===== config.mk =====
export PLATFORM = asap7
export DESIGN_NAME = soc_txn_arbiter
export DESIGN_NICKNAME = d
export VERILOG_FILES = /design/src/rtl/soc_arb_pkg.sv /design/src/rtl/soc_arb_winner_select.sv /design/src/rtl/soc_txn_arbiter.sv
export SDC_FILE = /design/constraint.sdc
export NUM_CORES = 1
export LEC_CHECK = 0
export ABC_AREA = 0
export BUFFER_PORTS_ARGS = -buffer_cell BUFx2_ASAP7_75t_R
export CAP_MARGIN = 20
export CORE_ASPECT_RATIO = 0.75
export CORE_MARGIN = 0.75
export CORE_UTILIZATION = 59
export CORNER = TC
export CTS_BUF_LIST = BUFx16f_ASAP7_75t_R
export CTS_CLUSTER_DIAMETER = 5
export CTS_CLUSTER_SIZE = 10
export DETAILED_ROUTE_END_ITERATION = 8
export MAX_ROUTING_LAYER = M5
export PLACE_DENSITY = 0.84
export SYNTH_ARGS = -nofsm -noshare
export SYNTH_HDL_FRONTEND = slang
export SYNTH_SLANG_ARGS = --single-unit

===== constraint.sdc =====
# times in ps, capacitances in fF
create_clock -name clk -period 305 [get_ports clk]
set_input_delay 0 -clock clk [delete_from_list [all_inputs] [get_ports clk]]
set_output_delay 0 -clock clk [all_outputs]
set_load 2 [all_outputs]

===== src/rtl/soc_arb_pkg.sv =====
// Shared types and constants for the per-slave transaction arbiter.
package soc_arb_pkg;

    typedef enum logic {
        ARB_IDLE = 1'b0,
        ARB_BUSY = 1'b1
    } arb_state_t;

    localparam logic [1:0] MASTER_EXT   = 2'd0;
    localparam logic [1:0] MASTER_INSTR = 2'd1;
    localparam logic [1:0] MASTER_DATA  = 2'd2;

    function automatic logic [1:0] onehot_to_index(input logic [2:0] oh);
        logic [1:0] idx;
        idx = MASTER_EXT;
        if (oh[MASTER_DATA]) begin
            idx = MASTER_DATA;
        end else if (oh[MASTER_INSTR]) begin
            idx = MASTER_INSTR;
        end
        return idx;
    endfunction

endpackage


===== src/rtl/soc_arb_winner_select.sv =====
// Combinational winner pick: master 0 priority with burst limit, round-robin between 1 and 2.
module soc_arb_winner_select
    import soc_arb_pkg::*;
(
    input  logic [2:0] requests,
    input  logic       rr_last,
    input  logic       hp_limit,
    output logic [2:0] winner
);

    logic lp_any;

    assign lp_any = requests[MASTER_INSTR] | requests[MASTER_DATA];

    always_comb begin
        winner = 3'b000;
        if (requests[MASTER_EXT] && !(hp_limit && lp_any)) begin
            winner[MASTER_EXT] = 1'b1;
        end else if (requests[MASTER_INSTR] && requests[MASTER_DATA]) begin
            // rr_last = 1 means master 2 went last, so master 1 goes now
            if (rr_last) begin
                winner[MASTER_INSTR] = 1'b1;
            end else begin
                winner[MASTER_DATA] = 1'b1;
            end
        end else if (requests[MASTER_INSTR]) begin
            winner[MASTER_INSTR] = 1'b1;
        end else if (requests[MASTER_DATA]) begin
            winner[MASTER_DATA] = 1'b1;
        end
    end

endmodule


===== src/rtl/soc_txn_arbiter.sv =====
// Per-slave arbiter: grants one of three masters and holds it until the slave
// completes, the master abandons, or the wait counter expires.
module soc_txn_arbiter
    import soc_arb_pkg::*;
#(
    parameter int unsigned TIMEOUT_CYCLES = 1024,
    parameter int unsigned HP_BURST_MAX   = 8
) (
    input  logic       clk,
    input  logic       res,
    input  logic [2:0] requests,
    input  logic       slave_valid,
    output logic [2:0] grant,
    output logic [1:0] grant_index,
    output logic       grant_any,
    output logic       timeout,
    output logic [1:0] timeout_master
);

    localparam int unsigned WaitW = (TIMEOUT_CYCLES > 0) ? $clog2(TIMEOUT_CYCLES + 1) : 1;
    localparam int unsigned HpW   = (HP_BURST_MAX > 0) ? $clog2(HP_BURST_MAX + 1) : 1;
    localparam logic [WaitW-1:0] WaitMax = WaitW'(TIMEOUT_CYCLES);
    localparam logic [HpW-1:0]   HpMax   = HpW'(HP_BURST_MAX);

    arb_state_t       state_q;
    logic [2:0]       grant_q;
    logic [1:0]       grant_index_q;
    logic             grant_any_q;
    logic [1:0]       timeout_master_q;
    logic [HpW-1:0]   hp_count_q;
    logic [HpW-1:0]   hp_prev_q;
    logic [WaitW-1:0] wait_q;
    logic             rr_last_q;
    logic             rr_prev_q;

    logic [2:0] arb_req;
    logic [2:0] winner;
    logic       hp_limit;
    logic       lp_pending;
    logic       busy;
    logic       req_held;
    logic       wait_expired;
    logic       timeout_fire;

    // grant_q is zero in IDLE, so one mask serves both arbitration points
    assign arb_req      = requests & ~grant_q;
    assign hp_limit     = (HP_BURST_MAX != 0) && (hp_count_q == HpMax);
    assign lp_pending   = arb_req[MASTER_INSTR] | arb_req[MASTER_DATA];
    assign busy         = (state_q == ARB_BUSY);
    assign req_held     = |(requests & grant_q);
    assign wait_expired = (TIMEOUT_CYCLES != 0) && (wait_q == WaitMax);
    assign timeout_fire = !res && busy && !slave_valid && req_held && wait_expired;

    soc_arb_winner_select u_winner_select (
        .requests (arb_req),
        .rr_last  (rr_last_q),
        .hp_limit (hp_limit),
        .winner   (winner)
    );

    always_ff @(posedge clk) begin
        if (res) begin
            state_q          <= ARB_IDLE;
            grant_q          <= 3'b000;
            grant_index_q    <= MASTER_EXT;
            grant_any_q      <= 1'b0;
            timeout_master_q <= MASTER_EXT;
            hp_count_q       <= '0;
            hp_prev_q        <= '0;
            wait_q           <= '0;
            rr_last_q        <= 1'b1;
            rr_prev_q        <= 1'b1;
        end else begin
            if (timeout_fire) begin
                timeout_master_q <= grant_index_q;
            end
            if (!busy || slave_valid) begin
                if (|winner) begin
                    state_q       <= ARB_BUSY;
                    grant_q       <= winner;
                    grant_index_q <= onehot_to_index(winner);
                    grant_any_q   <= 1'b1;
                    wait_q        <= WaitW'(1);
                    // Snapshot so an abandoned grant leaves no mark on priority
                    hp_prev_q     <= hp_count_q;
                    rr_prev_q     <= rr_last_q;
                    if (winner[MASTER_EXT]) begin
                        if (lp_pending && (hp_count_q != HpMax)) begin
                            hp_count_q <= hp_count_q + 1'b1;
                        end
                    end else begin
                        hp_count_q <= '0;
                        rr_last_q  <= winner[MASTER_DATA];
                    end
                end else begin
                    state_q       <= ARB_IDLE;
                    grant_q       <= 3'b000;
                    grant_index_q <= MASTER_EXT;
                    grant_any_q   <= 1'b0;
                    wait_q        <= '0;
                end
            end else if (!req_held || wait_expired) begin
                state_q       <= ARB_IDLE;
                grant_q       <= 3'b000;
                grant_index_q <= MASTER_EXT;
                grant_any_q   <= 1'b0;
                wait_q        <= '0;
                if (!req_held) begin
                    hp_count_q <= hp_prev_q;
                    rr_last_q  <= rr_prev_q;
                end
            end else if (wait_q != '1) begin
                wait_q <= wait_q + 1'b1;
            end
        end
    end

    assign grant          = grant_q;
    assign grant_index    = grant_index_q;
    assign grant_any      = grant_any_q;
    assign timeout        = timeout_fire;
    assign timeout_master = timeout_fire ? grant_index_q : timeout_master_q;

endmodule


=== Word-level counts from Yosys, hierarchy flattened ===
Cells that the tools add are included.

* Equal/unequal tests: 8
* Bitwise operators: 4
* Multiplexer cells: 35
* Reduce and logical (&&, ||, !) cells: 22
* Add/subtract/negate cells: 2

{| class="wikitable"
|+ Operator list
! kind !! count
|-
| 2-to-1 mux 11 bit || 3
|-
| 2-to-1 mux 4 bit || 6
|-
| 2-to-1 mux 1 bit || 16
|-
| 2-to-1 mux 2 bit || 7
|-
| adder 11 x 1 -> 11 bit, second input constant || 1
|-
| == test 11 bit, second input constant || 1
|-
| != test 11 bit, second input constant || 1
|-
| 2-to-1 mux 3 bit || 3
|-
| logical AND 1 bit || 8
|-
| AND reduction 4 bit || 2
|-
| bitwise AND 3 bit || 2
|-
| OR reduction 3 bit || 2
|-
| zero test 1 bit || 5
|-
| adder 4 x 1 -> 4 bit, second input constant || 1
|-
| == test 4 bit, second input constant || 1
|-
| != test 2 x 1 -> 1 bit, second input constant || 2
|-
| != test 4 bit, second input constant || 1
|-
| != test 3 bit, second input constant || 1
|-
| inverter 3 bit || 1
|-
| nonzero test 3 bit || 1
|-
| logical OR 1 bit || 2
|-
| != test 2 bit, second input constant || 1
|-
| AND reduction 2 bit || 1
|-
| nonzero test 2 bit || 1
|-
| bitwise OR 1 bit || 1
|}

* Bits in registers: 29
* Word-level logic and storage cells: 80
* Output and inout port bits: 9

=== Logic depth before layout (Yosys ltp) ===
Gate-level depths: netlist of run 1.

* Depth after elaboration: 11
* Mapped depth: 6
* Gate-level depth less buffers: 4

=== By module ===
Synthesis of run 1 repeated with hierarchy kept, for this count alone.

* Cells, all modules: 177
* Area total of the unflattened synthesis: 22.745 µm²

{| class="wikitable"
|+ By module, submodules not included
! module !! times used !! cells an instance !! area each (µm²)
|-
| soc_txn_arbiter || 1 || 170 || 22.030
|-
| soc_arb_winner_select || 1 || 7 || 0.714
|}

=== Worst setup path after synthesis of run 1 ===
Ideal clock, no wire load.

* Path type: register to register
* From: register wait_q[4]
* To: register wait_q[10]
* Setup slack: 64.7 ps
* Path buffers: 1
* Data required time: 283.9 ps
* Library setup time: 21.1 ps
* Stages on the path, launching flop included: 6
* Data arrival time: 219.2 ps
* Period minus slack after synthesis: 240.3 ps
* Cell sequence: DFFHQNx1 > OR5x1 > OR2x2 > BUFx6f > OR3x1 > AOI21x1

* Word-level cells in the longest chain between the ends: 4

{| class="wikitable"
|+ Ends and longest elaborated chain
! item !! RTL line !! RTL
|-
| from (decl) || soc_txn_arbiter.sv:32 || <nowiki>logic [WaitW-1:0] wait_q;</nowiki>
|-
| from (signal assigned) || soc_txn_arbiter.sv:83 || <nowiki>wait_q <= WaitW'(1);</nowiki>
|-
| from (signal assigned) || soc_txn_arbiter.sv:113 || <nowiki>wait_q <= wait_q + 1'b1;</nowiki>
|-
| adder 11 x 1 -> 11 bit or == test 11 bit (tied branches) || soc_txn_arbiter.sv:113, soc_txn_arbiter.sv:51 ||
|-
| 2-to-1 mux 11 bit or logical OR 1 bit (tied branches) || soc_txn_arbiter.sv:112, soc_txn_arbiter.sv:102 ||
|-
| 2-to-1 mux 11 bit || soc_txn_arbiter.sv:102 || <nowiki>end else if (!req_held || wait_expired) begin</nowiki>
|-
| 2-to-1 mux 11 bit || soc_txn_arbiter.sv:77 || <nowiki>if (!busy || slave_valid) begin</nowiki>
|}

Parallel ways exist; a longest one is shown, timed or not. The select of a mux whose other input is x is not followed.
A chain may end at the register's enable or synchronous reset.

=== Final worst setup path of run 1 ===
* From: register wait_q[7]
* To: output timeout_master[0]

* Word-level cells in the longest chain between the ends: 3

{| class="wikitable"
|+ Ends and longest elaborated chain
! item !! RTL line !! RTL
|-
| == test 11 bit || soc_txn_arbiter.sv:51 || <nowiki>assign wait_expired = (TIMEOUT_CYCLES != 0) && (wait_q == WaitMax);</nowiki>
|-
| logical AND 1 bit || soc_txn_arbiter.sv:52 || <nowiki>assign timeout_fire = !res && busy && !slave_valid && req_held && wait_expired;</nowiki>
|-
| 2-to-1 mux 2 bit || -- ||
|-
| to (decl) || soc_txn_arbiter.sv:17 || <nowiki>output logic [1:0] timeout_master</nowiki>
|}

Every way passes these cells.

==> impl_metrics.yaml, run 1 <==
run_status:
  status: "finished, final reports clean"
critical_path:
  cp_max_fo: 7
  cp-startpoint: "wait_q[7]$_SDFFE_PP0P_"
  crit_path_end_kind: "primary output"
  arrival_ps: 284
  critPathLaunchType: "flip-flop"
  crit_type: "reg2out"
  worstReg2RegStart: "wait_q[7]$_SDFFE_PP0P_"
  crit_required_ps: 305
routing:
  vias: 1657
  firstDrtPassIters: 4
  via_per_inst: 7.67
  post-route-drc-count: 0
  drtIter0Drc: 53
  drtAntennaViolNets: 0
  routedWlPerCell_um: 1.85
  wirelength_um: 399
sta:
  fin_crit_ps: 284
  period_share_pct: 93.2
  setup_tns_ps: 0
  timing.fmax_ghz: 3.52
  worst_slack_ps: 20.7
  tightest_slew_ps: 88.5
  slew-limit-headroom_pct: 72.3
  setup_viol: 0
  finalClockSkew_ps: 2.70
  finalHoldViolCount: 0
  slew_violations: 0
  rsz0062_at_grt: "no"
synth:
  syn-num-nets: 177
  synth-compound-area-share_pct: 27.5
  synth_comb_area_leader: "simple AND/OR/NAND/NOR gates"
  syn_inst: 171
  yosysSeqAreaShare_pct: 34.0
  synthAdderAreaFrac_pct: 0
  synth_xor_area_share_pct: 1.39
  synth.distinct_cells: 38
  synth-seq-cells: 27
  avgSynthCellArea_um2: 0.135
  yosysWarnings: 1
  synth_simple_gate_area_share_pct: 28.3
  syn_area_um2: 23.2
clock_tree:
  cts-resized-gates: 0
  cts_root_buffer: "BUFx16f"
  cts_made_buffers: 3
  clk_pin_slew_ps: 14
  htreeDepth: 1
  cts_tree: "built"
  clkSinkCount: 27
  clock_latency_ps: 38
  cts.path.max_buffers: 2
floorplanning:
  die_h_um: 6.93
  chipWidth_um: 8.73
  initial_core_util_pct: 62.8
  boundaryPins: 15
  core_area_um2: 36.8
  rows: 19
  dieArea_um2: 60.5
placed_design:
  placed_cells: 211
  pre_cts_slack_ps: 54.6
  gp_congestion: 0.624
  io_buffer_count: 14
  hpwlAfterDp_um: 289
global_routing:
  grt_max_degree: 16
  grt_pass1_wl_um: 670
  track_usage_pct: 11.0
  grt-ovfl-total: 0
  grt_pass1_vias: 1472
cells_and_area:
  final_cell_count_no_fill: 216
  utilization_pct: 68.1
  area_growth_pct: 8.44
  fill_cells: 174
  final_nets: 185
  drive_above_1_share_pct: 33.1
  antennaDiodeCount: 0
power:
  ir_worst_vdd_mv: 4.14
  power_density_nw_per_um2: 10700
  power.leakage_nw: 20.9
hold_path:
  worstHoldPathType: "in2reg"
  hp-start: "res"
run:
  drv_cap: 0
[per-layer routing]
layer  wire length, um  up-vias  share of wire [%]  track usage (%)
M7                   0        -                  0                -
M6                   0        0                  0                -
M5                   3        0               0.75             1.07
M4                  55        7                 14             3.54
M3                 168      135                 42             14.2
M2                 172      875                 43             22.4
M1                   -      640                  -                -
[synthesized netlist by cell type (all sizes together)]
| master | instances | area share [%] |
|---|---|---|
| DFFHQN | 27 | 34 |
| INV | 18 | 3.4 |
| BUF | 12 | 5.5 |
| NAND2 | 12 | 4.5 |
| OA211 | 12 | 6.0 |
| OR3 | 11 | 4.2 |
| AND3 | 8 | 3.1 |
| AO21 | 6 | 2.3 |
| OR2 | 6 | 2.4 |
| AND2 | 5 | 1.9 |
| AND4 | 4 | 1.9 |
| AO32 | 4 | 2.0 |
| AOI21 | 4 | 2.0 |
| NOR2 | 4 | 1.5 |
| OA21 | 4 | 1.8 |
| OAI21 | 4 | 2.0 |
| OR4 | 4 | 1.8 |
| AO221 | 3 | 1.9 |
| NAND3 | 3 | 2.1 |
| NOR3 | 3 | 2.6 |
| AO222 | 2 | 1.5 |
| AOI211 | 2 | 1.5 |
| AOI221 | 2 | 1.8 |
| AOI22 | 2 | 1.3 |
| OR5 | 2 | 1.0 |
| XOR2 | 2 | 1.4 |
| AND5 | 1 | 1.3 |
| AO211 | 1 | 1.0 |
| AO31 | 1 | 1.0 |
| OA222 | 1 | 0.76 |
| OAI22 | 1 | 0.63 |
[stage by stage]
step / power [mW] / hold WS [ps] / instance area, um2
2_1_floorplan: 0.159 / 17.6 / 23.2
3_3_place_gp: 0.163 / 31.2 / 24.0
3_5_place_dp: 0.164 / 31.5 / 24.0
4_1_cts: 0.270 / 6.98 / 25.1
5_1_grt: 0.276 / 7.45 / 25.1
6_report: 0.269 / 5.01 / 25.1
[sequential cells by signal, summed over array words and instances, names as in the netlist]
signal / count
grant: 3
rr_prev_q: 1
hp_prev_q: 4
hp_count_q: 4
grant_any: 1
timeout_master_q: 2
rr_last_q: 1
wait_q: 11
[cells by family after synthesis]
kind of cell              after synthesis
DFF                                    27
xor gates and xnor gates                2
buffers and inverters                  30
and+or+nand+nor                        63
AOI/OAI and AO/OA                      49
[layout by cell type (no fill, tap or decap), types with 3 or more instances in the layout]
| cell type | netlist | layout |
|---|---|---|
| DFFHQNx1 | 27 | 27 |
| INVx1 | 18 | 18 |
| BUFx2 | 5 | 15 |
| NAND2x1 | 12 | 12 |
| OA211x2 | 12 | 12 |
| OR3x1 | 11 | 11 |
| AND3x1 | 6 | 6 |
| AO21x1 | 6 | 6 |
| AND2x2 | 5 | 5 |
| OR2x2 | 5 | 5 |
| NOR2x1 | 4 | 4 |
| AOI21x1 | 4 | 4 |
| AO32x1 | 4 | 4 |
| OA21x2 | 4 | 4 |
| OR4x1 | 4 | 4 |
| OAI21x1 | 4 | 4 |
| NAND3x1 | 3 | 3 |
| AO221x1 | 3 | 3 |
| BUFx16f | 0 | 3 |
[timing repair]
item / in CTS / in global routing
endpoints found under the hold margin: 3 / 0
setup buffers: 0 / 0
hold buffers: 1 / 0
[final cells by class]
class / instances / area, um2 / share of cell area [%]
Sequential cell: 27 / 7.87 / 31.4
Tap cell: 38 / 1.11 / 4.41
Timing Repair Buffer: 15 / 1.09 / 4.36
Inverter: 18 / 0.787 / 3.14
Multi-Input combinational cell: 114 / 13.2 / 52.7
Clock buffer: 3 / 0.962 / 3.83
Clock inverter: 1 / 0.0583 / 0.232
[critical path, cell delays in order, from the launching register on]
cell and delay (ps):
DFFHQNx1 76, AND3x1 37, AND5x2 53, AND4x2 45, AOI21x1 11, BUFx2 24
[report_power, final]
| part | internal [mW] | total [mW] | switching (mW) |
|---|---|---|---|
| sequential | 0.113 | 0.120 | 0.00656 |
| combinational | 0.0202 | 0.0422 | 0.0220 |
| clock | 0.0692 | 0.107 | 0.0378 |
| total | 0.203 | 0.269 | 0.0664 |
[worst paths after layout]
check | slack (ps) | endpoint | depth (start not counted)
setup / recovery | 21 | timeout_master[0] | 5
hold / removal | 5 | timeout_master_q[1]$_SDFF_PP0_ | 3
setup reg to reg | 50 | wait_q[3]$_SDFFE_PP0P_ | 4
hold reg to reg | 63 | timeout_master_q[1]$_SDFF_PP0_ | 1
Note: power is estimated with default switching activity, not from simulation.
==> run 2: changes to the inputs <==
--- a/config.mk
+++ b/config.mk
@@ -10,14 +10,14 @@
 export CAP_MARGIN = 20
 export CORE_ASPECT_RATIO = 0.75
 export CORE_MARGIN = 0.75
-export CORE_UTILIZATION = 59
+export CORE_UTILIZATION = 47
 export CORNER = TC
 export CTS_BUF_LIST = BUFx16f_ASAP7_75t_R
 export CTS_CLUSTER_DIAMETER = 5
 export CTS_CLUSTER_SIZE = 10
 export DETAILED_ROUTE_END_ITERATION = 8
 export MAX_ROUTING_LAYER = M5
-export PLACE_DENSITY = 0.84
+export PLACE_DENSITY = 0.7
 export SYNTH_ARGS = -nofsm -noshare
 export SYNTH_HDL_FRONTEND = slang
 export SYNTH_SLANG_ARGS = --single-unit
==> impl_metrics.yaml, run 2 (synthesized netlist as in run 1, its figures left out) <==
run_status:
  status: "finished, final reports clean"
global_routing:
  grt_pass1_wl_um: 661
  track_usage_pct: 9.29
  grt_max_degree: 15
  grt_pass1_vias: 1434
  grt-ovfl-total: 0
critical_path:
  critPathLaunchType: "flip-flop"
  crit_chain: "AND3x1, AND5x2, AND4x2, AOI21x1, BUFx2"
  crit_type: "reg2out"
  path_buf_inv: 1
  reg2reg_to: "wait_q[3]$_SDFFE_PP0P_"
  crit_required_ps: 305
  critPathMaxStageDelay_ps: 75
  ff2ff_setup_slack_ps: 49
  crit_path_end_kind: "primary output"
  r2r_cells: 4
  worstReg2RegStart: "wait_q[7]$_SDFFE_PP0P_"
  crit_family: "simple AND/OR/NAND/NOR gates"
  arrival_ps: 285
  cp_max_fo: 7
  slowest_stage: "DFFHQNx1"
routing:
  routedWlPerCell_um: 1.83
  firstDrtPassIters: 4
  wl_m2_um: 171
  wl_m4_um: 46
  vias: 1600
  drtAntennaViolNets: 0
  via_per_inst: 7.21
  post-route-drc-count: 0
  dr_wl_m3_um: 183
  wirelength_um: 406
  drtIter0Drc: 39
floorplanning:
  die_h_um: 7.58
  boundaryPins: 15
  rows: 22
  dieArea_um2: 72.8
  initial_core_util_pct: 48.4
  core_area_um2: 47.8
  chipWidth_um: 9.60
clock_tree:
  cts-resized-gates: 0
  clock_latency_ps: 38
  cts_root_buffer: "BUFx16f"
  clkSinkCount: 27
  cts_tree: "built"
  clk_pin_slew_ps: 12
  cts.path.max_buffers: 2
  cts_made_buffers: 3
  htreeDepth: 1
sta:
  fin_crit_ps: 285
  setup_viol: 0
  slew-limit-headroom_pct: 73.8
  finalClockSkew_ps: 1.81
  tightest_slew_ps: 83.7
  timing.fmax_ghz: 3.51
  rsz0062_at_grt: "no"
  finalHoldViolCount: 0
  slew_violations: 0
  period_share_pct: 93.3
  holdWs_ps: 6.22
  setup_tns_ps: 0
cells_and_area:
  layout_common_cells: "27 x DFFHQNx1, 19 x INVx1, 15 x BUFx2"
  antennaDiodeCount: 0
  drive_above_1_share_pct: 32.6
  reg.largest.list: "wait_q (11), hp_count_q (4), hp_prev_q (4)"
  regMostFlops: "wait_q"
  final_nets: 185
  area_growth_pct: 9.13
  final_area_um2: 25.3
  utilization_pct: 52.9
  layout_commonest_cell: "DFFHQNx1"
  fill_cells: 244
  largest_register_ff_count: 11
placed_design:
  hpwlAfterDp_um: 295
  place_area_um2: 24.2
  gp_congestion: 0.690
  io_buffer_count: 14
power:
  power_density_nw_per_um2: 10600
  ir_worst_vdd_mv: 5.05
  finalPower_mw: 0.268
  power.leakage_nw: 20.9
run:
  drv_cap: 0
hold_path:
  min_to: "timeout_master_q[0]$_SDFF_PP0_"
  holdPathStages: 3
  worstHoldPathType: "in2reg"
  hp-start: "res"
run 2: worst reg2reg max path: cells and delay by family, from the launching register on:
family / cells / stage delay [ps]
compound gates: 1 / 51
simple gates: 3 / 124
flops: 1 / 75
run 2: what timing repair did:
item	4_1_cts	5_1_grt
setup buffers	0	0
endpoints found under the hold margin	4	0
hold buffers	1	0
run 2: metal layers:
| metal | GRT usage, % | part of all wire (%) |
|---|---|---|
| M3 | 12.9 | 45 |
| M5 | 1.43 | 0.99 |
| M2 | 18.1 | 42 |
| M6 | - | 0 |
| M7 | - | 0 |
| M4 | 2.42 | 11 |
run 2: area by class of cell:
cell class / instances / area [um2] / share of cell area, %
well taps: 44 / 1.28 / 5.08
flip-flops and latches: 27 / 7.87 / 31.2
inverters: 18 / 0.787 / 3.12
repair buffers: 15 / 1.09 / 4.33
clock buffers: 3 / 0.962 / 3.81
multi-input cells: 114 / 13.2 / 52.3
clock inverters: 1 / 0.0437 / 0.173
run 2: how the worst max path moves through the flow:
| stage | cells past startpoint | endpoint | slack (ps) | startpoint |
|---|---|---|---|---|
| after floorplan | 5 | wait_q[10]$_SDFFE_PP0P_ | 65 | wait_q[4]$_SDFFE_PP0P_ |
| after global placement | 4 | wait_q[3]$_SDFFE_PP0P_ | 56 | wait_q[7]$_SDFFE_PP0P_ |
| after detailed placement | 4 | wait_q[2]$_SDFFE_PP0P_ | 54 | wait_q[7]$_SDFFE_PP0P_ |
| after CTS | 5 | timeout_master[1] | 20 | wait_q[7]$_SDFFE_PP0P_ |
| after global routing | 5 | timeout_master[1] | 12 | wait_q[7]$_SDFFE_PP0P_ |
| final | 5 | timeout_master[1] | 20 | wait_q[7]$_SDFFE_PP0P_ |
run 2: per-stage QoR:
step | std cells | worst slack, ps
5_1_grt | 222 | 12.0
2_1_floorplan | 171 | 64.7
6_report | 222 | 20.4
3_3_place_gp | 217 | 56.4
4_1_cts | 222 | 19.8
3_5_place_dp | 217 | 54.3
run 2: report_power, final:
group | leakage, nW | internal (mW) | switching [mW] | total [mW]
registers | 5.98 | 0.113 | 0.00646 | 0.120
clock network | 1.56 | 0.0689 | 0.0377 | 0.107
logic | 13.4 | 0.0202 | 0.0217 | 0.0419
total | 20.9 | 0.202 | 0.0658 | 0.268
==> run 3: changes to the inputs <==
--- a/config.mk
+++ b/config.mk
@@ -17,7 +17,7 @@
 export CTS_CLUSTER_SIZE = 10
 export DETAILED_ROUTE_END_ITERATION = 8
 export MAX_ROUTING_LAYER = M5
-export PLACE_DENSITY = 0.7
+export PLACE_DENSITY = 0.67
 export SYNTH_ARGS = -nofsm -noshare
 export SYNTH_HDL_FRONTEND = slang
 export SYNTH_SLANG_ARGS = --single-unit
==> impl_metrics.yaml, run 3 (synthesized netlist as in run 1, its figures left out) <==
floorplanning:
  dieArea_um2: 72.8
  chipWidth_um: 9.60
  rows: 22
  die_h_um: 7.58
  boundaryPins: 15
  core_area_um2: 47.8
  initial_core_util_pct: 48.4
critical_path:
  crit_type: "reg2out"
  reg2reg_to: "wait_q[3]$_SDFFE_PP0P_"
  ff2ff_setup_slack_ps: 52
  crit_required_ps: 305
  cp_max_fo: 7
  critPathLaunchType: "flip-flop"
  arrival_ps: 283
  r2r_cells: 4
  crit_chain: "AND3x1, AND5x2, AND4x2, AOI21x1, BUFx2"
  critPathMaxStageDelay_ps: 74
  crit_path_end_kind: "primary output"
  worstReg2RegStart: "wait_q[7]$_SDFFE_PP0P_"
  slowest_stage: "DFFHQNx1"
global_routing:
  grt_max_degree: 15
  grt_pass1_wl_um: 660
  grt-ovfl-total: 0
  grt_pass1_vias: 1403
  track_usage_pct: 9.31
routing:
  wl_m4_um: 43
  via_per_inst: 7.39
  wl_m2_um: 182
  routedWlPerCell_um: 1.83
  vias: 1641
  drtIter0Drc: 37
  post-route-drc-count: 0
  dr_wl_m3_um: 174
  wirelength_um: 407
  firstDrtPassIters: 4
  drtAntennaViolNets: 0
run_status:
  status: "finished, final reports clean"
cells_and_area:
  area_growth_pct: 9.13
  final_area_um2: 25.3
  layout_common_cells: "27 x DFFHQNx1, 19 x INVx1, 15 x BUFx2"
  drive_above_1_share_pct: 32.6
  fill_cells: 249
  antennaDiodeCount: 0
  reg.largest.list: "wait_q (11), hp_count_q (4), hp_prev_q (4)"
  seq_area_um2: 7.87
  layout_commonest_cell: "DFFHQNx1"
  multi_input_area_um2: 13.2
  regMostFlops: "wait_q"
  largest_register_ff_count: 11
  final_nets: 185
sta:
  rsz0062_at_grt: "no"
  period_share_pct: 92.8
  slew-limit-headroom_pct: 73.0
  setup_viol: 0
  finalHoldViolCount: 0
  finalClockSkew_ps: 2.23
  setup_tns_ps: 0
  slew_violations: 0
  timing.fmax_ghz: 3.53
  fin_crit_ps: 283
  tightest_slew_ps: 86.4
clock_tree:
  cts_root_buffer: "BUFx16f"
  cts.path.max_buffers: 2
  cts_tree: "built"
  clkSinkCount: 27
  cts-resized-gates: 0
  postCtsHoldBufs: 1
  clk_pin_slew_ps: 12
  cts_made_buffers: 3
  htreeDepth: 1
  clock_latency_ps: 38
  cts_setup_buffers: 0
placed_design:
  hpwlAfterDp_um: 298
  gp_congestion: 0.650
  io_buffer_count: 14
  place_area_um2: 24.2
hold_path:
  holdPathStages: 3
  min_to: "timeout_master_q[1]$_SDFF_PP0_"
  worstHoldPathType: "in2reg"
  hp-start: "res"
run:
  drv_cap: 0
power:
  power_density_nw_per_um2: 10700
  power.leakage_nw: 20.9
  ir_worst_vdd_mv: 4.31
## run 3: worst max path at each step
stage / start / to / depth (start not counted)
2_1_floorplan: wait_q[4]$_SDFFE_PP0P_ / wait_q[10]$_SDFFE_PP0P_ / 5
3_3_place_gp: grant_any$_SDFFE_PP0P_ / hp_count_q[0]$_SDFFE_PP0P_ / 4
3_5_place_dp: grant_any$_SDFFE_PP0P_ / hp_count_q[0]$_SDFFE_PP0P_ / 4
4_1_cts: wait_q[7]$_SDFFE_PP0P_ / timeout_master[1] / 5
5_1_grt: wait_q[0]$_SDFFE_PP0P_ / timeout_master[1] / 5
6_report: wait_q[7]$_SDFFE_PP0P_ / timeout_master[1] / 5
## run 3: area by class of cell
class | count | share of cell area [%]
Inverter | 18 | 3.12
Tap cell | 44 | 5.08
Clock inverter | 1 | 0.173
Multi-Input combinational cell | 114 | 52.3
Timing Repair Buffer | 15 | 4.33
Clock buffer | 3 | 3.81
Sequential cell | 27 | 31.2
## run 3: report_power, final
group | switching (mW) | internal, mW | leakage [nW]
logic | 0.0218 | 0.0202 | 13.4
clock network | 0.0384 | 0.0689 | 1.56
registers | 0.00650 | 0.113 | 5.98
total | 0.0667 | 0.202 | 20.9
## run 3: critical path: cells and delay by family, from the launching register on
kind | cells | cell delay [ps]
simple gates | 3 | 135
flops | 1 | 74
compound gates | 1 | 11
buf+inv | 1 | 24
## run 3: layer usage
layer | part of all wire, % | vias to the layer above | global-route usage (%)
M1 | - | 640 | -
M2 | 45 | 891 | 18.9
M3 | 43 | 105 | 11.9
M4 | 11 | 5 | 2.54
M5 | 1.2 | 0 | 1.79
M6 | 0 | 0 | -
M7 | 0 | - | -
## run 3: stage by stage
| stage | instances | hold slack, ps | util, % | total power, mW | worst slack (ps) |
|---|---|---|---|---|---|
| 3_3_place_gp | 217 | 31.6 | 50.6 | 0.164 | 54.1 |
| 4_1_cts | 222 | 7.18 | 52.9 | 0.269 | 22.1 |
| 5_1_grt | 222 | 8.90 | 52.9 | 0.275 | 14.5 |
| 3_5_place_dp | 217 | 31.8 | 50.6 | 0.164 | 52.8 |
| 6_report | 222 | 6.44 | 52.9 | 0.269 | 22.0 |
| 2_1_floorplan | 171 | 17.6 | - | 0.159 | 64.7 |
